--- src/rtl/clock_pkg.sv ---
// Shared definitions for the time-set controller: session states,
// display field-select codes, field limits and small field helpers.
package clock_pkg;

    // Session states; S_YEAR..S_SEC share their encoding with field_sel.
    typedef enum logic [2:0] {
        ST_RUN    = 3'd0,
        ST_YEAR   = 3'd1,
        ST_MON    = 3'd2,
        ST_DAY    = 3'd3,
        ST_HOUR   = 3'd4,
        ST_MIN    = 3'd5,
        ST_SEC    = 3'd6,
        ST_COMMIT = 3'd7
    } state_t;

    // Display field-select codes.
    localparam logic [2:0] FS_NONE   = 3'd0;
    localparam logic [2:0] FS_YEAR   = 3'd1;
    localparam logic [2:0] FS_MONTH  = 3'd2;
    localparam logic [2:0] FS_DAY    = 3'd3;
    localparam logic [2:0] FS_HOUR   = 3'd4;
    localparam logic [2:0] FS_MINUTE = 3'd5;
    localparam logic [2:0] FS_SECOND = 3'd6;

    // Field limits (day maximum is a module parameter).
    localparam logic [7:0] FIELD_ZERO = 8'd0;
    localparam logic [7:0] YEAR_MAX   = 8'd99;
    localparam logic [7:0] MONTH_MIN  = 8'd1;
    localparam logic [7:0] MONTH_MAX  = 8'd12;
    localparam logic [7:0] DAY_MIN    = 8'd1;
    localparam logic [7:0] HOUR_MAX   = 8'd23;
    localparam logic [7:0] MINSEC_MAX = 8'd59;

    // Increment with wrap; anything at or above the maximum goes to the minimum.
    function automatic logic [7:0] wrap_inc(input logic [7:0] v,
                                            input logic [7:0] lo,
                                            input logic [7:0] hi);
        return (v >= hi) ? lo : v + 8'd1;
    endfunction

    // Force an out-of-range snapshot value to the field minimum.
    function automatic logic [7:0] clamp_field(input logic [7:0] v,
                                               input logic [7:0] lo,
                                               input logic [7:0] hi);
        return ((v < lo) || (v > hi)) ? lo : v;
    endfunction

    // Order in which the mode button walks through the edit states.
    function automatic state_t next_state(input state_t s);
        case (s)
            ST_YEAR: return ST_MON;
            ST_MON:  return ST_DAY;
            ST_DAY:  return ST_HOUR;
            ST_HOUR: return ST_MIN;
            ST_MIN:  return ST_SEC;
            ST_SEC:  return ST_COMMIT;
            default: return ST_RUN;
        endcase
    endfunction

endpackage

--- src/rtl/btn_edge.sv ---
// Button rise detector with optional hold-to-repeat.
// Repeat logic is only active when CLOCK_SET_AUTO_REPEAT_EN is defined and
// the instance has REPEAT_EN set; otherwise the counter stays at zero.
module btn_edge #(
    parameter bit REPEAT_EN  = 1'b0,
    parameter int REPEAT_DLY = 25_000_000,
    parameter int REPEAT_CYC = 5_000_000
) (
    input  logic clk,
    input  logic rst,
    input  logic i_btn,
    input  logic i_rep_en,
    output logic o_pulse
);
`ifdef CLOCK_SET_AUTO_REPEAT_EN
    localparam bit REP_ON = REPEAT_EN;
`else
    localparam bit REP_ON = 1'b0;
`endif
    localparam int RMAX = (REPEAT_DLY > REPEAT_CYC) ? REPEAT_DLY : REPEAT_CYC;
    localparam int RW   = $clog2(RMAX + 1);

    logic          r_prev;
    logic [RW-1:0] r_rep_cnt;
    logic          r_armed;
    logic          w_rise;
    logic          w_held;
    logic          w_rep_hit;

    assign w_rise    = i_btn & ~r_prev;
    assign w_held    = i_btn & r_prev & i_rep_en & REP_ON;
    assign w_rep_hit = r_armed ? (r_rep_cnt == RW'(REPEAT_CYC - 1))
                               : (r_rep_cnt == RW'(REPEAT_DLY - 1));
    assign o_pulse   = w_rise | (w_held & w_rep_hit);

    // History register; resets high so a button held through reset gives no edge.
    always_ff @(posedge clk or negedge rst) begin
        if (!rst) r_prev <= 1'b1;
        else      r_prev <= i_btn;
    end

    // Hold timer: first repeat after REPEAT_DLY, then every REPEAT_CYC.
    always_ff @(posedge clk or negedge rst) begin
        if (!rst) begin
            r_rep_cnt <= '0;
            r_armed   <= 1'b0;
        end else if (!w_held) begin
            r_rep_cnt <= '0;
            r_armed   <= 1'b0;
        end else if (w_rep_hit) begin
            r_rep_cnt <= '0;
            r_armed   <= 1'b1;
        end else begin
            r_rep_cnt <= r_rep_cnt + RW'(1);
        end
    end

endmodule

--- src/rtl/clock_set_ctrl.sv ---
// Button-driven time-set controller: snapshot, per-field edit, commit strobe,
// inactivity abort, field-select and blink for the display.
// Optional auto-repeat on the inc button: CLOCK_SET_AUTO_REPEAT_EN.
module clock_set_ctrl
    import clock_pkg::*;
#(
    parameter int DAYS_PER_MONTH = 30,
    parameter int TIMEOUT_CYC    = 50_000_000,
    parameter int BLINK_CYC      = 12_500_000,
    parameter int REPEAT_DLY     = 25_000_000,
    parameter int REPEAT_CYC     = 5_000_000
) (
    input  logic       clk,
    input  logic       rst,
    input  logic       btn_mode,
    input  logic       btn_inc,
    input  logic [7:0] cur_year,
    input  logic [7:0] cur_month,
    input  logic [7:0] cur_day,
    input  logic [7:0] cur_hour,
    input  logic [7:0] cur_minute,
    input  logic [7:0] cur_second,
    output logic       set_en,
    output logic       load,
    output logic [7:0] ld_year,
    output logic [7:0] ld_month,
    output logic [7:0] ld_day,
    output logic [7:0] ld_hour,
    output logic [7:0] ld_minute,
    output logic [7:0] ld_second,
    output logic [2:0] field_sel,
    output logic       blink,
    output logic [2:0] dbg_state
);
    localparam int         TW       = $clog2(TIMEOUT_CYC + 1);
    localparam int         BW       = $clog2(BLINK_CYC + 1);
    localparam logic [7:0] DAY_MAX  = 8'(DAYS_PER_MONTH);

    state_t        r_state;
    logic [7:0]    r_ld_year, r_ld_month, r_ld_day, r_ld_hour, r_ld_minute, r_ld_second;
    logic [TW-1:0] r_tmo;
    logic [BW-1:0] r_blink_cnt;
    logic          r_blink;
    logic          w_mode_pulse;
    logic          w_inc_pulse;
    logic          w_editing;

    assign w_editing = (r_state != ST_RUN) && (r_state != ST_COMMIT);

    btn_edge #(.REPEAT_EN(1'b0), .REPEAT_DLY(REPEAT_DLY), .REPEAT_CYC(REPEAT_CYC)) u_mode (
        .clk(clk), .rst(rst), .i_btn(btn_mode), .i_rep_en(1'b0), .o_pulse(w_mode_pulse)
    );

    btn_edge #(.REPEAT_EN(1'b1), .REPEAT_DLY(REPEAT_DLY), .REPEAT_CYC(REPEAT_CYC)) u_inc (
        .clk(clk), .rst(rst), .i_btn(btn_inc), .i_rep_en(w_editing), .o_pulse(w_inc_pulse)
    );

    // Session FSM with shadow registers and inactivity timer; mode beats inc.
    always_ff @(posedge clk or negedge rst) begin
        if (!rst) begin
            r_state     <= ST_RUN;
            r_tmo       <= '0;
            r_ld_year   <= '0;
            r_ld_month  <= '0;
            r_ld_day    <= '0;
            r_ld_hour   <= '0;
            r_ld_minute <= '0;
            r_ld_second <= '0;
        end else begin
            case (r_state)
                ST_RUN: begin
                    r_tmo <= '0;
                    if (w_mode_pulse) begin
                        r_state     <= ST_YEAR;
                        r_ld_year   <= clamp_field(cur_year,   FIELD_ZERO, YEAR_MAX);
                        r_ld_month  <= clamp_field(cur_month,  MONTH_MIN,  MONTH_MAX);
                        r_ld_day    <= clamp_field(cur_day,    DAY_MIN,    DAY_MAX);
                        r_ld_hour   <= clamp_field(cur_hour,   FIELD_ZERO, HOUR_MAX);
                        r_ld_minute <= clamp_field(cur_minute, FIELD_ZERO, MINSEC_MAX);
                        r_ld_second <= clamp_field(cur_second, FIELD_ZERO, MINSEC_MAX);
                    end
                end
                ST_COMMIT: begin
                    r_tmo   <= '0;
                    r_state <= ST_RUN;
                end
                default: begin
                    if (w_mode_pulse) begin
                        r_state <= next_state(r_state);
                        r_tmo   <= '0;
                    end else if (w_inc_pulse) begin
                        r_tmo <= '0;
                        case (r_state)
                            ST_YEAR: r_ld_year   <= wrap_inc(r_ld_year,   FIELD_ZERO, YEAR_MAX);
                            ST_MON:  r_ld_month  <= wrap_inc(r_ld_month,  MONTH_MIN,  MONTH_MAX);
                            ST_DAY:  r_ld_day    <= wrap_inc(r_ld_day,    DAY_MIN,    DAY_MAX);
                            ST_HOUR: r_ld_hour   <= wrap_inc(r_ld_hour,   FIELD_ZERO, HOUR_MAX);
                            ST_MIN:  r_ld_minute <= wrap_inc(r_ld_minute, FIELD_ZERO, MINSEC_MAX);
                            ST_SEC:  r_ld_second <= wrap_inc(r_ld_second, FIELD_ZERO, MINSEC_MAX);
                            default: ;
                        endcase
                    end else if (r_tmo == TW'(TIMEOUT_CYC - 1)) begin
                        r_state <= ST_RUN;
                        r_tmo   <= '0;
                    end else begin
                        r_tmo <= r_tmo + TW'(1);
                    end
                end
            endcase
        end
    end

    // Blink generator: free-running half-period toggle while not in RUN.
    always_ff @(posedge clk or negedge rst) begin
        if (!rst) begin
            r_blink_cnt <= '0;
            r_blink     <= 1'b0;
        end else if (r_state == ST_RUN) begin
            r_blink_cnt <= '0;
            r_blink     <= 1'b0;
        end else if (r_blink_cnt == BW'(BLINK_CYC - 1)) begin
            r_blink_cnt <= '0;
            r_blink     <= ~r_blink;
        end else begin
            r_blink_cnt <= r_blink_cnt + BW'(1);
        end
    end

    // Field-select decode of the state register.
    always_comb begin
        field_sel = FS_NONE;
        case (r_state)
            ST_YEAR: field_sel = FS_YEAR;
            ST_MON:  field_sel = FS_MONTH;
            ST_DAY:  field_sel = FS_DAY;
            ST_HOUR: field_sel = FS_HOUR;
            ST_MIN:  field_sel = FS_MINUTE;
            ST_SEC:  field_sel = FS_SECOND;
            default: field_sel = FS_NONE;
        endcase
    end

    assign set_en    = (r_state != ST_RUN);
    assign load      = (r_state == ST_COMMIT);
    assign blink     = r_blink;
    assign dbg_state = r_state;
    assign ld_year   = r_ld_year;
    assign ld_month  = r_ld_month;
    assign ld_day    = r_ld_day;
    assign ld_hour   = r_ld_hour;
    assign ld_minute = r_ld_minute;
    assign ld_second = r_ld_second;

endmodule

--- config.mk ---
export PLATFORM = asap7
export DESIGN_NAME = clock_set_ctrl
export DESIGN_NICKNAME = d
export VERILOG_FILES = /design/src/rtl/clock_pkg.sv /design/src/rtl/btn_edge.sv /design/src/rtl/clock_set_ctrl.sv
export SDC_FILE = /design/constraint.sdc
export NUM_CORES = 1
export LEC_CHECK = 0
export ABC_AREA = 1
export BUFFER_PORTS_ARGS = -buffer_cell BUFx2_ASAP7_75t_R
export CAP_MARGIN = 25
export CORE_ASPECT_RATIO = 0.8
export CORE_UTILIZATION = 55
export CORNER = BC
export DETAILED_ROUTE_END_ITERATION = 10
export PLACE_DENSITY = 0.79
export RECOVER_POWER = 25
export SLEW_MARGIN = 40
export SYNTH_ARGS = -nofsm -noshare
export SYNTH_HDL_FRONTEND = slang
export SYNTH_HIERARCHICAL = 1
export SYNTH_MINIMUM_KEEP_SIZE = 0
export SYNTH_SLANG_ARGS = --single-unit
--- constraint.sdc ---
# times in ps, capacitances in fF
create_clock -name clk -period 428 [get_ports clk]
set_input_delay 21.4 -clock clk [delete_from_list [all_inputs] [get_ports clk]]
set_output_delay 21.4 -clock clk [all_outputs]
set_load 2 [all_outputs]
After elaboration in Yosys (flattened, before gate mapping)
Cells that the tools add are included.

word-level totals
  latch bits = 0
  ROM bits = 0
  memories kept = 0
  register bits after elaboration = 104
  word-level logic and storage cells = 130
  bits in writable memories = 0

cells by class
  equal/unequal tests = 12
  shift-type cells = 0
  div/mod/pow operators = 0
  multipliers = 0
  bitwise operators = 6
  $add $sub $neg = 8
  order comparisons = 14
  reduce and logical (&&, ||, !) cells = 21
  multiplexer cells = 57

operators with widths
  kind                     number
  $mux W8                  36
  $mux W26                 4
  $pmux W8 S2              6
  $add A8 B1 Y8 const B    6
  $mux W24                 2
  $pmux W3 S6              2
  $reduce_and A5 Y1        6
  $add A26 B1 Y26 const B  1
  $eq A26 B26 Y1 const B   1
  $add A24 B1 Y24 const B  1
  $eq A24 B24 Y1 const B   1
  $ge A8 B5 Y1 const B     2
  $ge A8 B6 Y1 const B     2
  $gt A8 B5 Y1 const B     2
  $gt A8 B6 Y1 const B     2
  $lt A8 B1 Y1 const B     2
  $reduce_bool A2 Y1       8
  $eq A3 B3 Y1 const B     4
  $mux W3                  4
  $ge A8 B4 Y1 const B     1
  $ge A8 B7 Y1 const B     1
  $gt A8 B4 Y1 const B     1
  $gt A8 B7 Y1 const B     1
  $eq A3 B2 Y1 const B     2
  other kinds (13)         20

Logic depth before layout (Yosys ltp)
Gate-level depths: netlist of the first run.

  depth in word-level cells = 6
  mapped depth = 10
  depth with buffers taken out = 9

By module
The synthesis of the first run kept the hierarchy.

modules (own cells, without submodules)
  module          instances  area each (sq um)  cells each
  clock_set_ctrl  1          88.778             683
  btn_edge        2          0.569              3

Worst setup path after synthesis of the first run
No wires, ideal clock.

  path kind = register -> register
  from = reg r_tmo[0]
  to = reg r_tmo[19]
  buffers on the path = 1
  stages on the path, launching flop included = 10
  library setup time = 15.1 ps
  arrival = 199.6 ps
  path slack = 213.3 ps
  cell sequence = DFFASRHQNx1 NOR2x2 NAND2x2 NOR2x2 NAND2x2 INVx2 NAND2x2 NAND2x2 BUFx12f AOI21x1

between the ends
  word-level cells in the longest chain between the ends = 5
  elaborated cells between the ends (all ways) = 6
  those cells by class = add/sub (1); eq/ne (1); mux (4)

ends and longest elaborated chain
  element                                            RTL line                                      text
  from (decl)                                        clock_set_ctrl.sv:41                          logic [TW-1:0] r_tmo;
  from (signal assigned)                             clock_set_ctrl.sv:106                         r_tmo <= r_tmo + TW'(1);
  $add A26 B1 Y26 or $eq A26 B26 Y1 (tied branches)  clock_set_ctrl.sv:106, clock_set_ctrl.sv:102
  $mux W26 (*)                                       clock_set_ctrl.sv:102                         end else if (r_tmo == TW'(TIMEOUT_CYC - 1)) begin
  $mux W26 (*)                                       clock_set_ctrl.sv:91                          end else if (w_inc_pulse) begin
  $mux W26 (*)                                       clock_set_ctrl.sv:88                          if (w_mode_pulse) begin
  $mux W26 (*)                                       clock_set_ctrl.sv:70                          case (r_state)

Every way passes the cells marked *; elsewhere a longest branch is shown, timed or not.
A chain may end at the register's enable or synchronous reset.

Worst setup path after layout of the first run
  from = reg r_state[2] (netlist: dbg_state[2])
  to = reg r_ld_minute[5] (netlist: ld_minute[5])

between the ends
  word-level cells in the longest chain between the ends = 3
  elaborated cells between the ends (all ways) = 10
  those cells by class = eq/ne (4); mux (1); bitwise (1); reduce/logical (4)

ends and longest elaborated chain
  element                                                            RTL line              text
  from (decl)                                                        clock_set_ctrl.sv:39  state_t r_state;
  from (signal assigned)                                             clock_set_ctrl.sv:89  r_state <= next_state(r_state);
  $eq A3 B3 Y1, or another cell as far along                         clock_set_ctrl.sv:93  case (r_state)
  $reduce_bool A2 Y1 (no source line), or another cell as far along  --
  $reduce_and A5 Y1 (no source line)                                 --
  to (signal assigned)                                               clock_set_ctrl.sv:79  r_ld_minute <= clamp_field(cur_minute, FIELD_ZERO, MINSEC_MAX);
  to (signal assigned)                                               clock_set_ctrl.sv:98  ST_MIN: r_ld_minute <= wrap_inc(r_ld_minute, FIELD_ZERO, MINSEC_MAX);
  to (decl)                                                          clock_set_ctrl.sv:40  logic [7:0] r_ld_year, r_ld_month, r_ld_day, r_ld_hour, r_ld_minute, r_ld_second;

Several ways; a longest one is shown, not always the timed one.

==> results of run 1 <==
==> per-layer routing <==
| layer | vias to the layer above | track usage, % |
|---|---|---|
| M1 | 2560 | - |
| M2 | 3587 | 22.6 |
| M3 | 388 | 18.4 |
| M4 | 69 | 3.35 |
| M5 | 0 | 3.01 |
| M6 | 0 | 0 |
| M7 | - | 0 |
==> placed cells by master, fill, tap and decap left out, types with 9 or more instances in the layout <==
master / count
AND4x1: 13
XOR2x2: 13
NOR3x1: 11
NOR2x1: 76
AOI21x1: 29
OR4x1: 11
AND2x2: 34
NAND3x1: 10
AO21x1: 33
AND3x1: 55
NAND2x1: 72
BUFx4: 9
NOR2x2: 18
BUFx2: 146
INVx1: 96
TIELOx1: 15
OA21x2: 13
DFFASRHQNx1: 89
TIEHIx1: 89
OAI21x1: 48
==> sequential cells by signal (all words and copies together), names as in the netlist, 3 cells and up <==
signal and count:
ld_day 5, ld_month 4, ld_year 7, ld_minute 6
r_blink_cnt 24, dbg_state 3, ld_hour 5, ld_second 6
r_tmo 26
==> area by class of cell <==
cell class / instances / area [µm²] / area share [%]
Clock buffer: 12 / 1.24 / 1.17
Clock inverter: 4 / 0.335 / 0.316
Inverter: 100 / 4.51 / 4.25
Multi-Input combinational cell: 467 / 48.7 / 46.0
Sequential cell: 89 / 33.7 / 31.8
Tap cell: 84 / 2.45 / 2.31
Tie cell: 104 / 4.55 / 4.29
Timing Repair Buffer: 144 / 10.5 / 9.90
==> worst max path at each step <==
stage	from	end	slack, ps	cells past startpoint
floorplan	r_tmo[0]$_DFF_PN0_	r_tmo[19]$_DFF_PN0_	213	9
global placement	dbg_state[2]$_DFFE_PN0P_	ld_minute[5]$_DFFE_PN0P_	126	8
detailed placement	dbg_state[2]$_DFFE_PN0P_	ld_minute[5]$_DFFE_PN0P_	121	8
CTS	dbg_state[2]$_DFFE_PN0P_	ld_minute[5]$_DFFE_PN0P_	118	8
global route	dbg_state[2]$_DFFE_PN0P_	ld_minute[5]$_DFFE_PN0P_	101	8
finish	dbg_state[2]$_DFFE_PN0P_	ld_minute[5]$_DFFE_PN0P_	110	8
==> metrics by stage <==
step                      std cells  worst slack (ps)  cell area, µm²
after floorplan                 788               213            94.2
after global placement          938               126             101
after detailed placement        938               121             101
after CTS                       996               118             105
after global routing           1004               101             106
final                          1004               110             106
==> worst register-to-register path, delay by kind of cell, from the launching register on <==
kind	cells	stage delay, ps
simple gates	5	143
buf+inv	2	58
flops	1	74
compound gates	1	31
==> where the power goes <==
part	switching, mW	internal (mW)	total (mW)
clock network	0.108	0.0725	0.180
logic	0.444	0.318	0.762
registers	0.0957	0.336	0.432
==> summary.md, run 1 <==
| Metric | Value |
|---|---|
| M4 routed WL | 171 µm |
| Io pins | 109 |
| Slowest-stage cell, CP | DFFASRHQNx1 |
| Total core area | 162 µm² |
| Crit-path max FO | 21 |
| Hold_sp | cur_year[6] |
| Max_cap viols | 0 |
| Cts hold-fix bufs | 42 |
| Worst min-delay path category | in -> reg |
| Hold Path Depth | 5 |
| Residual DRC | 0 |
| 1st-pass router iterations | 4 |
| Number of post-CTS setup repair buffers | 0 |
| RSZ-0062 raised after global routing | no |
| Post-Syn Area | 89.8 µm² |
| Ant. Diodes | 0 |
| Initial core utilization | 55.6% |
| Leak | 51.1 nW |
| WL M3 | 798 µm |
| Pin count of the biggest net entering global routing | 58 |
| Clk sinks | 89 |
| Die Wd | 16.3 µm |
| WP buf/inv | 2 |
| Crit Path Class | reg -> reg |
| CTS Root Cell | BUFx4 |
| FP Rows | 42 |
| Total Power | 1.37 mW |
| Critical Path Most Common Cell | NOR2x2 |
| DR vias | 6604 |
| DRT Wirelength | 1680 µm |
| Crit path time final | 318 ps |
| Reg2reg path depth | 8 |
| Min-Delay Endpoint | ld_year[6]$_DFFE_PN0P_ |
| Cell Chain, Critical Path | INVx6, NOR2x2, INVx3, NAND2x2, NAND3x2, NOR2x2, AO21x1, NAND2x1 |
| Power Density | 13000 nW/µm² |
| Die height | 13.4 µm |
| Detail Route Antenna Nets | 0 |
| Yosys warns | 34 |
| FF-to-FF End | ld_minute[5]$_DFFE_PN0P_ |
| Vias/cell | 6.58 |
| Status | finished clean |
| Grt ovf | 0 |
| Hold Fails Final Rpt | 0 |
| Critical path arrival | 355 ps |
| Max-slew violation count | 0 |
| Peak supply drop | 4.55 mV |
| Die area | 219 µm² |
| Filler Cell Count | 849 |
| Layout Nets | 967 |
| Clock-pin slew on the worst setup and hold paths | 18 ps |
| CTS tree | done |
| Max incr delay on CP | 74 ps |
| Clock latency on the worst-skew pair | 50 ps |
| Buffers on Ports | 93 |
| CP startpoint kind | flop |
| Worst slew margin | 64.0% |
| Data required time of the critical path | 464 ps |
| Final core utilization | 65.6% |
| Setup_tns | 0 ps |
| Worst-margin pin slew | 115 ps |
| Worst clock skew | 4.11 ps |
| Vias in the first global route | 6208 |
| H-tree depth | 3 |
| Gr usage total | 9.63% |
| Max Used Layer | M5 |
| First-pass GRT wire length | 2810 µm |
| R2r startpoint | dbg_state[2]$_DFFE_PN0P_ |
| Hpwl dp | 1290 µm |
| R2R setup slack | 110 ps |
| Final setup violation count | 0 |
| CP Capture Type | flop |
| DRT iter0 DRCs | 90 |
| Final period utilization | 74.4% |
| WL/cell | 1.67 µm |
| WHS | 1.44 ps |
| Avg Cell Area, Syn | 0.131 µm² |
| Wl on M2 | 649 µm |
| CTS resizes | 0 |
| Highest Clock Rate | 3.14 GHz |
| Synth-to-Final Area Change | 18.1% |
| Placer congestion estimate | 0.572 |
| CTS max path bufs | 2 |
| Fraction of layout instances using a drive strength above 1 | 28.5% |
| TritonCTS buffer count | 9 |
| Crit-path leading delay family | simple AND/OR/NAND/NOR gates |
| Syn Inst Count | 688 |
Power figures use the tool's default switching activity.
==> inputs of run 2 (changes only) <==
Clock period 428 ps to 320 ps, I/O delays scaled along.
==> summary.md, run 2 (synthesis results as in run 1) <==
| Metric | Value |
|---|---|
| Initial core utilization | 55.6% |
| DRT Wirelength | 1760 µm |
| Detail Route Antenna Nets | 0 |
| Fraction of layout instances using a drive strength above 1 | 28.9% |
| Pin count of the biggest net entering global routing | 44 |
| CTS max path bufs | 2 |
| Most frequent cells in the layout | BUFx2, INVx1, DFFASRHQNx1, TIEHIx1, NOR2x1 |
| Worst clock skew | 3.35 ps |
| Final instance area | 106 µm² |
| RSZ-0062 raised after global routing | no |
| Setup_tns | 0 ps |
| H-tree depth | 3 |
| Status | finished clean |
| Commonest non-fill, non-tap cell in the layout | BUFx2 |
| CTS resizes | 0 |
| WL/cell | 1.74 µm |
| Dpl cell area | 101 µm² |
| Worst min-delay path category | in -> reg |
| Wl on M2 | 646 µm |
| Reg2reg path depth | 8 |
| Residual DRC | 0 |
| Clk sinks | 89 |
| Critical Path Most Common Cell | NOR2x2 |
| Highest Clock Rate | 3.59 GHz |
| Die height | 13.4 µm |
| Ant. Diodes | 0 |
| Filler Cell Count | 854 |
| Hold Path Depth | 5 |
| Biggest register | r_tmo |
| Final period utilization | 86.9% |
| Clock latency on the worst-skew pair | 49 ps |
| Synth-to-Final Area Change | 18.5% |
| DR vias | 6701 |
| WL M3 | 852 µm |
| Peak supply drop | 6.47 mV |
| Hold Fails Final Rpt | 0 |
| Total core area | 162 µm² |
| Leak | 51.3 nW |
| Max incr delay on CP | 74 ps |
| Crit Path Class | reg -> reg |
| Grt ovf | 0 |
| Power Density | 17300 nW/µm² |
| Worst-margin pin slew | 144 ps |
| First-pass GRT wire length | 2890 µm |
| Crit path time final | 278 ps |
| 1st-pass router iterations | 4 |
| Total Power | 1.84 mW |
| TritonCTS buffer count | 9 |
| Crit-path max FO | 21 |
| Cell Chain, Critical Path | INVx6, NOR2x2, INVx3, NAND2x2, NAND3x2, NOR2x2, AO21x1, NAND2x1 |
| Layout Nets | 973 |
| Largest register FFs | 26 |
| Gr usage total | 10.0% |
| Final core utilization | 65.8% |
| Data required time of the critical path | 355 ps |
| Clock-pin slew on the worst setup and hold paths | 18 ps |
| Slowest-stage cell, CP | DFFASRHQNx1 |
| Vias in the first global route | 6386 |
| FP Rows | 42 |
| Die Wd | 16.3 µm |
| Number of post-CTS setup repair buffers | 0 |
| DRT iter0 DRCs | 99 |
| CTS tree | done |
| Die area | 219 µm² |
| Vias/cell | 6.64 |
| Final setup violation count | 0 |
| Hpwl dp | 1380 µm |
| Io pins | 109 |
| Max-slew violation count | 0 |
| CP Capture Type | flop |
| Worst slew margin | 54.8% |
| CP startpoint kind | flop |
| Critical path arrival | 313 ps |
| Buffers on Ports | 93 |
| M4 routed WL | 199 µm |
| CTS Root Cell | BUFx4 |
| Placer congestion estimate | 0.610 |
| Max_cap viols | 0 |
## run 2: changes by cell type in the layout (fill, tap and decap cells not counted), sizes merged
| cell | delta |
|---|---|
| INV | -4 |
| BUF | +9 |
## run 2: repair_timing
| item | 4_1_cts | 5_1_grt |
|---|---|---|
| endpoints found under the setup margin | 0 | 0 |
| endpoints found under the hold margin | 59 | 3 |
| hold buffers | 50 | 3 |
## run 2: report_power, final
group          leakage, nW  switching (mW)  internal (mW)  total, mW
sequential            9.45           0.129          0.451      0.580
combinational         40.8           0.596          0.429       1.03
clock                 1.05           0.129          0.101      0.230
total                 51.3           0.855          0.981       1.84
## run 2: worst max-delay path, delay by kind of cell (launching register included)
kind,cells,cell delay (ps)
flops,1,74
simple gates,5,115
buf+inv,2,41
compound gates,1,27
## run 2: worst paths after layout
path | start | slack (ps) | endpoint
max | dbg_state[2]$_DFFE_PN0P_ | 42 | ld_minute[5]$_DFFE_PN0P_
min | cur_minute[4] | 3 | ld_minute[4]$_DFFE_PN0P_
max reg2reg | dbg_state[2]$_DFFE_PN0P_ | 42 | ld_minute[5]$_DFFE_PN0P_
min reg2reg | ld_minute[2]$_DFFE_PN0P_ | 38 | ld_minute[2]$_DFFE_PN0P_
max in group asynchronous | rst | 232 | r_tmo[7]$_DFF_PN0_
min in group asynchronous | rst | 7 | ld_hour[4]$_DFFE_PN0P_
## run 2: metrics by stage
| step | instances | hold WS (ps) | worst slack (ps) |
|---|---|---|---|
| floorplan | 788 | -9.79 | 105 |
| global placement | 941 | 18.5 | 47.7 |
| detailed placement | 941 | 18.7 | 46.3 |
| CTS | 1006 | 0.356 | 43.4 |
| global route | 1009 | 0.408 | 31.7 |
| finish | 1009 | 3.14 | 41.8 |
## run 2: per-layer routing
metal  vias up  track usage, %  part of all wire (%)
M1        2571               -                     -
M2        3637            23.8                    37
M3         425            19.4                    48
M4          68            3.13                    11
M5           0            2.92                   3.4
M6           0               0                     0
M7           -               0                     0
## run 2: area by class of cell
type	instances	area [µm²]	area share, %
Clock buffer	15	1.46	1.37
Sequential cell	89	33.7	31.7
Tie cell	104	4.55	4.27
Timing Repair Buffer	150	11.0	10.3
Inverter	100	4.51	4.23
Tap cell	84	2.45	2.30
Multi-Input combinational cell	467	48.7	45.8
==> inputs of run 3 (changes only) <==
Settings changed: PLACE_DENSITY 0.79 to 0.78, SYNTH_HIERARCHICAL 1 to default, SYNTH_MINIMUM_KEEP_SIZE 0 to default.
==> summary.md, run 3 <==
| Metric | Value |
|---|---|
| Critical Path Sink | r_tmo[17]$_DFF_PN0_ |
| Pint | 1.00 mW |
| Worst slew margin | 61.0% |
| Highest Clock Rate | 3.98 GHz |
| CP Capture Type | flop |
| Non-Filler Instances | 1128 |
| Crit Path Class | reg -> reg |
| Worst-margin pin slew | 125 ps |
| Number of post-CTS setup repair buffers | 0 |
| First-pass GRT wire length | 3020 µm |
| Ant. Diodes | 0 |
| Commonest non-fill, non-tap cell in the layout | BUFx2 |
| Post-synth cell types | 30 |
| Ys flop type | DFFASRHQNx1 |
| Vias in the first global route | 6650 |
| R2R setup slack | 69 ps |
| Crit-path max FO | 13 |
| Residual DRC | 0 |
| DR vias | 6994 |
| Biggest register | r_tmo |
| Placer congestion estimate | 0.562 |
| Data required time of the critical path | 356 ps |
| Comb power frac | 60.5% |
| M3 GRT Util | 18.5% |
| Fraction of layout instances using a drive strength above 1 | 27.9% |
| Syn Inst Count | 787 |
| Max_cap viols | 0 |
| WL/cell | 1.63 µm |
| Final setup violation count | 0 |
| Dpl cell area | 110 µm² |
| H-tree depth | 3 |
| Most frequent cells in the layout | BUFx2, NAND2x1, NOR2x1, INVx1 |
| Die Wd | 17.0 µm |
| Die height | 14.0 µm |
| FP Rows | 44 |
| WHS | 2.45 ps |
| Clock share of power | 12.0% |
| Buffers on Ports | 93 |
| Largest register FFs | 26 |
| Clk sinks | 89 |
| Critical path arrival | 287 ps |
| Io pins | 109 |
| CTS max path bufs | 2 |
| Worst min-delay path category | in -> reg |
| Max-slew violation count | 0 |
| Cell taking the most area after synthesis | DFFASRHQNx1 |
| RSZ-0062 raised after global routing | no |
| Status | finished clean |
| Post-synthesis sequential area ratio | 34.1% |
| Setup_tns | 0 ps |
| Die area | 238 µm² |
| Layout Nets | 1088 |
| Vias/cell | 6.20 |
| CP startpoint kind | flop |
| Switching Share | 50.4% |
| Placed cells | 1040 |
| Reg2reg path depth | 8 |
| Beginning of the critical path | dbg_state[0]$_DFFE_PN0P_ |
| R2r startpoint | dbg_state[0]$_DFFE_PN0P_ |
| Hold Fails Final Rpt | 0 |
| Detail Route Antenna Nets | 0 |
| Yosys warns | 1 |
| Leak | 58.3 nW |
| Final period utilization | 78.5% |
| Initial core utilization | 55.6% |
| Avg Cell Area, Syn | 0.126 µm² |
| DRT Wirelength | 1830 µm |
| Grt ovf | 0 |
| Switch Pwr | 1.02 mW |
| Cell with the most instances after synthesis | NAND2x1 |
| Clock-pin slew on the worst setup and hold paths | 21 ps |
| CTS Root Cell | BUFx4 |
| Clock latency on the worst-skew pair | 51 ps |
| CTS tree | done |
| TritonCTS buffer count | 9 |
| Post-synth ARST share | 100% |
| Gr usage total | 9.80% |
| Peak supply drop | 7.46 mV |
| GR peak layer | M2 |
| Power Density | 17200 nW/µm² |
| Total core area | 178 µm² |
| Post-Syn Area | 98.8 µm² |
| Crit path time final | 251 ps |
| Top cells by count, synth | NAND2x1, NOR2x1, INVx1 |
| Worst clock skew | 4.05 ps |
| Area contributors post-synth | DFFASRHQNx1, NAND2x1, NOR2x1 |
| Register share of total power | 27.5% |
| Synth-to-Final Area Change | 18.7% |
| 1st-pass router iterations | 3 |
| DRT iter0 DRCs | 111 |
| Final instance area | 117 µm² |
| Pin count of the biggest net entering global routing | 37 |
| #FFs+latches synth | 89 |
| FF-to-FF End | r_tmo[17]$_DFF_PN0_ |
| M4 Track Usage GR | 2.76% |
| Synth top area share | 34.1% |
| Hpwl dp | 1410 µm |
| M2 usage | 24.1% |
## run 3: power groups by stage
stage	Sequential, mW	Clock, mW	Combinational, mW
2_1_floorplan	0.543	0	1.05
3_3_place_gp	0.564	0	1.19
3_5_place_dp	0.566	0	1.20
4_1_cts	0.556	0.247	1.23
5_1_grt	0.562	0.260	1.28
6_report	0.555	0.242	1.22
## run 3: worst min-delay path by stage
| stage | start | end | depth (start not counted) |
|---|---|---|---|
| floorplan | rst | u_inc.r_prev$_DFF_PN1_ | 0 |
| global placement | btn_mode | u_mode.r_prev$_DFF_PN1_ | 1 |
| detailed placement | btn_mode | u_mode.r_prev$_DFF_PN1_ | 1 |
| CTS | cur_second[6] | ld_second[4]$_DFFE_PN0P_ | 6 |
| global route | cur_minute[3] | ld_minute[3]$_DFFE_PN0P_ | 5 |
| finish | cur_second[7] | ld_second[4]$_DFFE_PN0P_ | 6 |
## run 3: what timing repair did
item,4_1_cts,5_1_grt
resized for setup,0,0
hold endpoints to repair,64,4
hold buffers,69,4
## run 3: cells by family after synthesis
kind of cell / share of synthesized area, %
and+or+nand+nor: 39.8
buffers and inverters: 8.04
AOI/OAI and AO/OA: 14.9
DFF: 34.1
xor gates and xnor gates: 3.08
other: 0.0885
## run 3: critical path, cell delays in order (launching register included)
cell	delay (ps)
DFFASRHQNx1	66
NOR2x1	28
NAND2x2	18
AND2x2	18
NAND2x1	8
AOI21x1	40
BUFx3	34
OAI21x1	13
NOR2x1	8
## run 3: area by class of cell
class | instances | area (µm²)
clock buffers | 9 | 0.919
clock inverters | 6 | 1.21
fillers | 980 | 60.4
inverters | 106 | 4.75
multi-input cells | 555 | 57.0
flip-flops and latches | 89 | 33.7
well taps | 88 | 2.57
tie cells | 104 | 4.55
repair buffers | 171 | 12.5
## run 3: metal layers
metal | share of wire, % | routed length, µm | up-vias
M6 | 0 | 0 | 0
M5 | 4.0 | 74 | 0
M1 | - | - | 2820
M7 | 0 | 0 | -
M2 | 38 | 705 | 3692
M4 | 11 | 196 | 77
M3 | 47 | 856 | 405
## run 3: per-stage QoR
stage                     power, mW  util, %  worst slack, ps
after floorplan                1.59        -              119
after global placement         1.76     61.8             75.8
after detailed placement       1.77     61.8             73.5
after CTS                      2.03     65.8             69.1
after global routing           2.10     66.0             60.2
final                          2.02     66.0             68.8
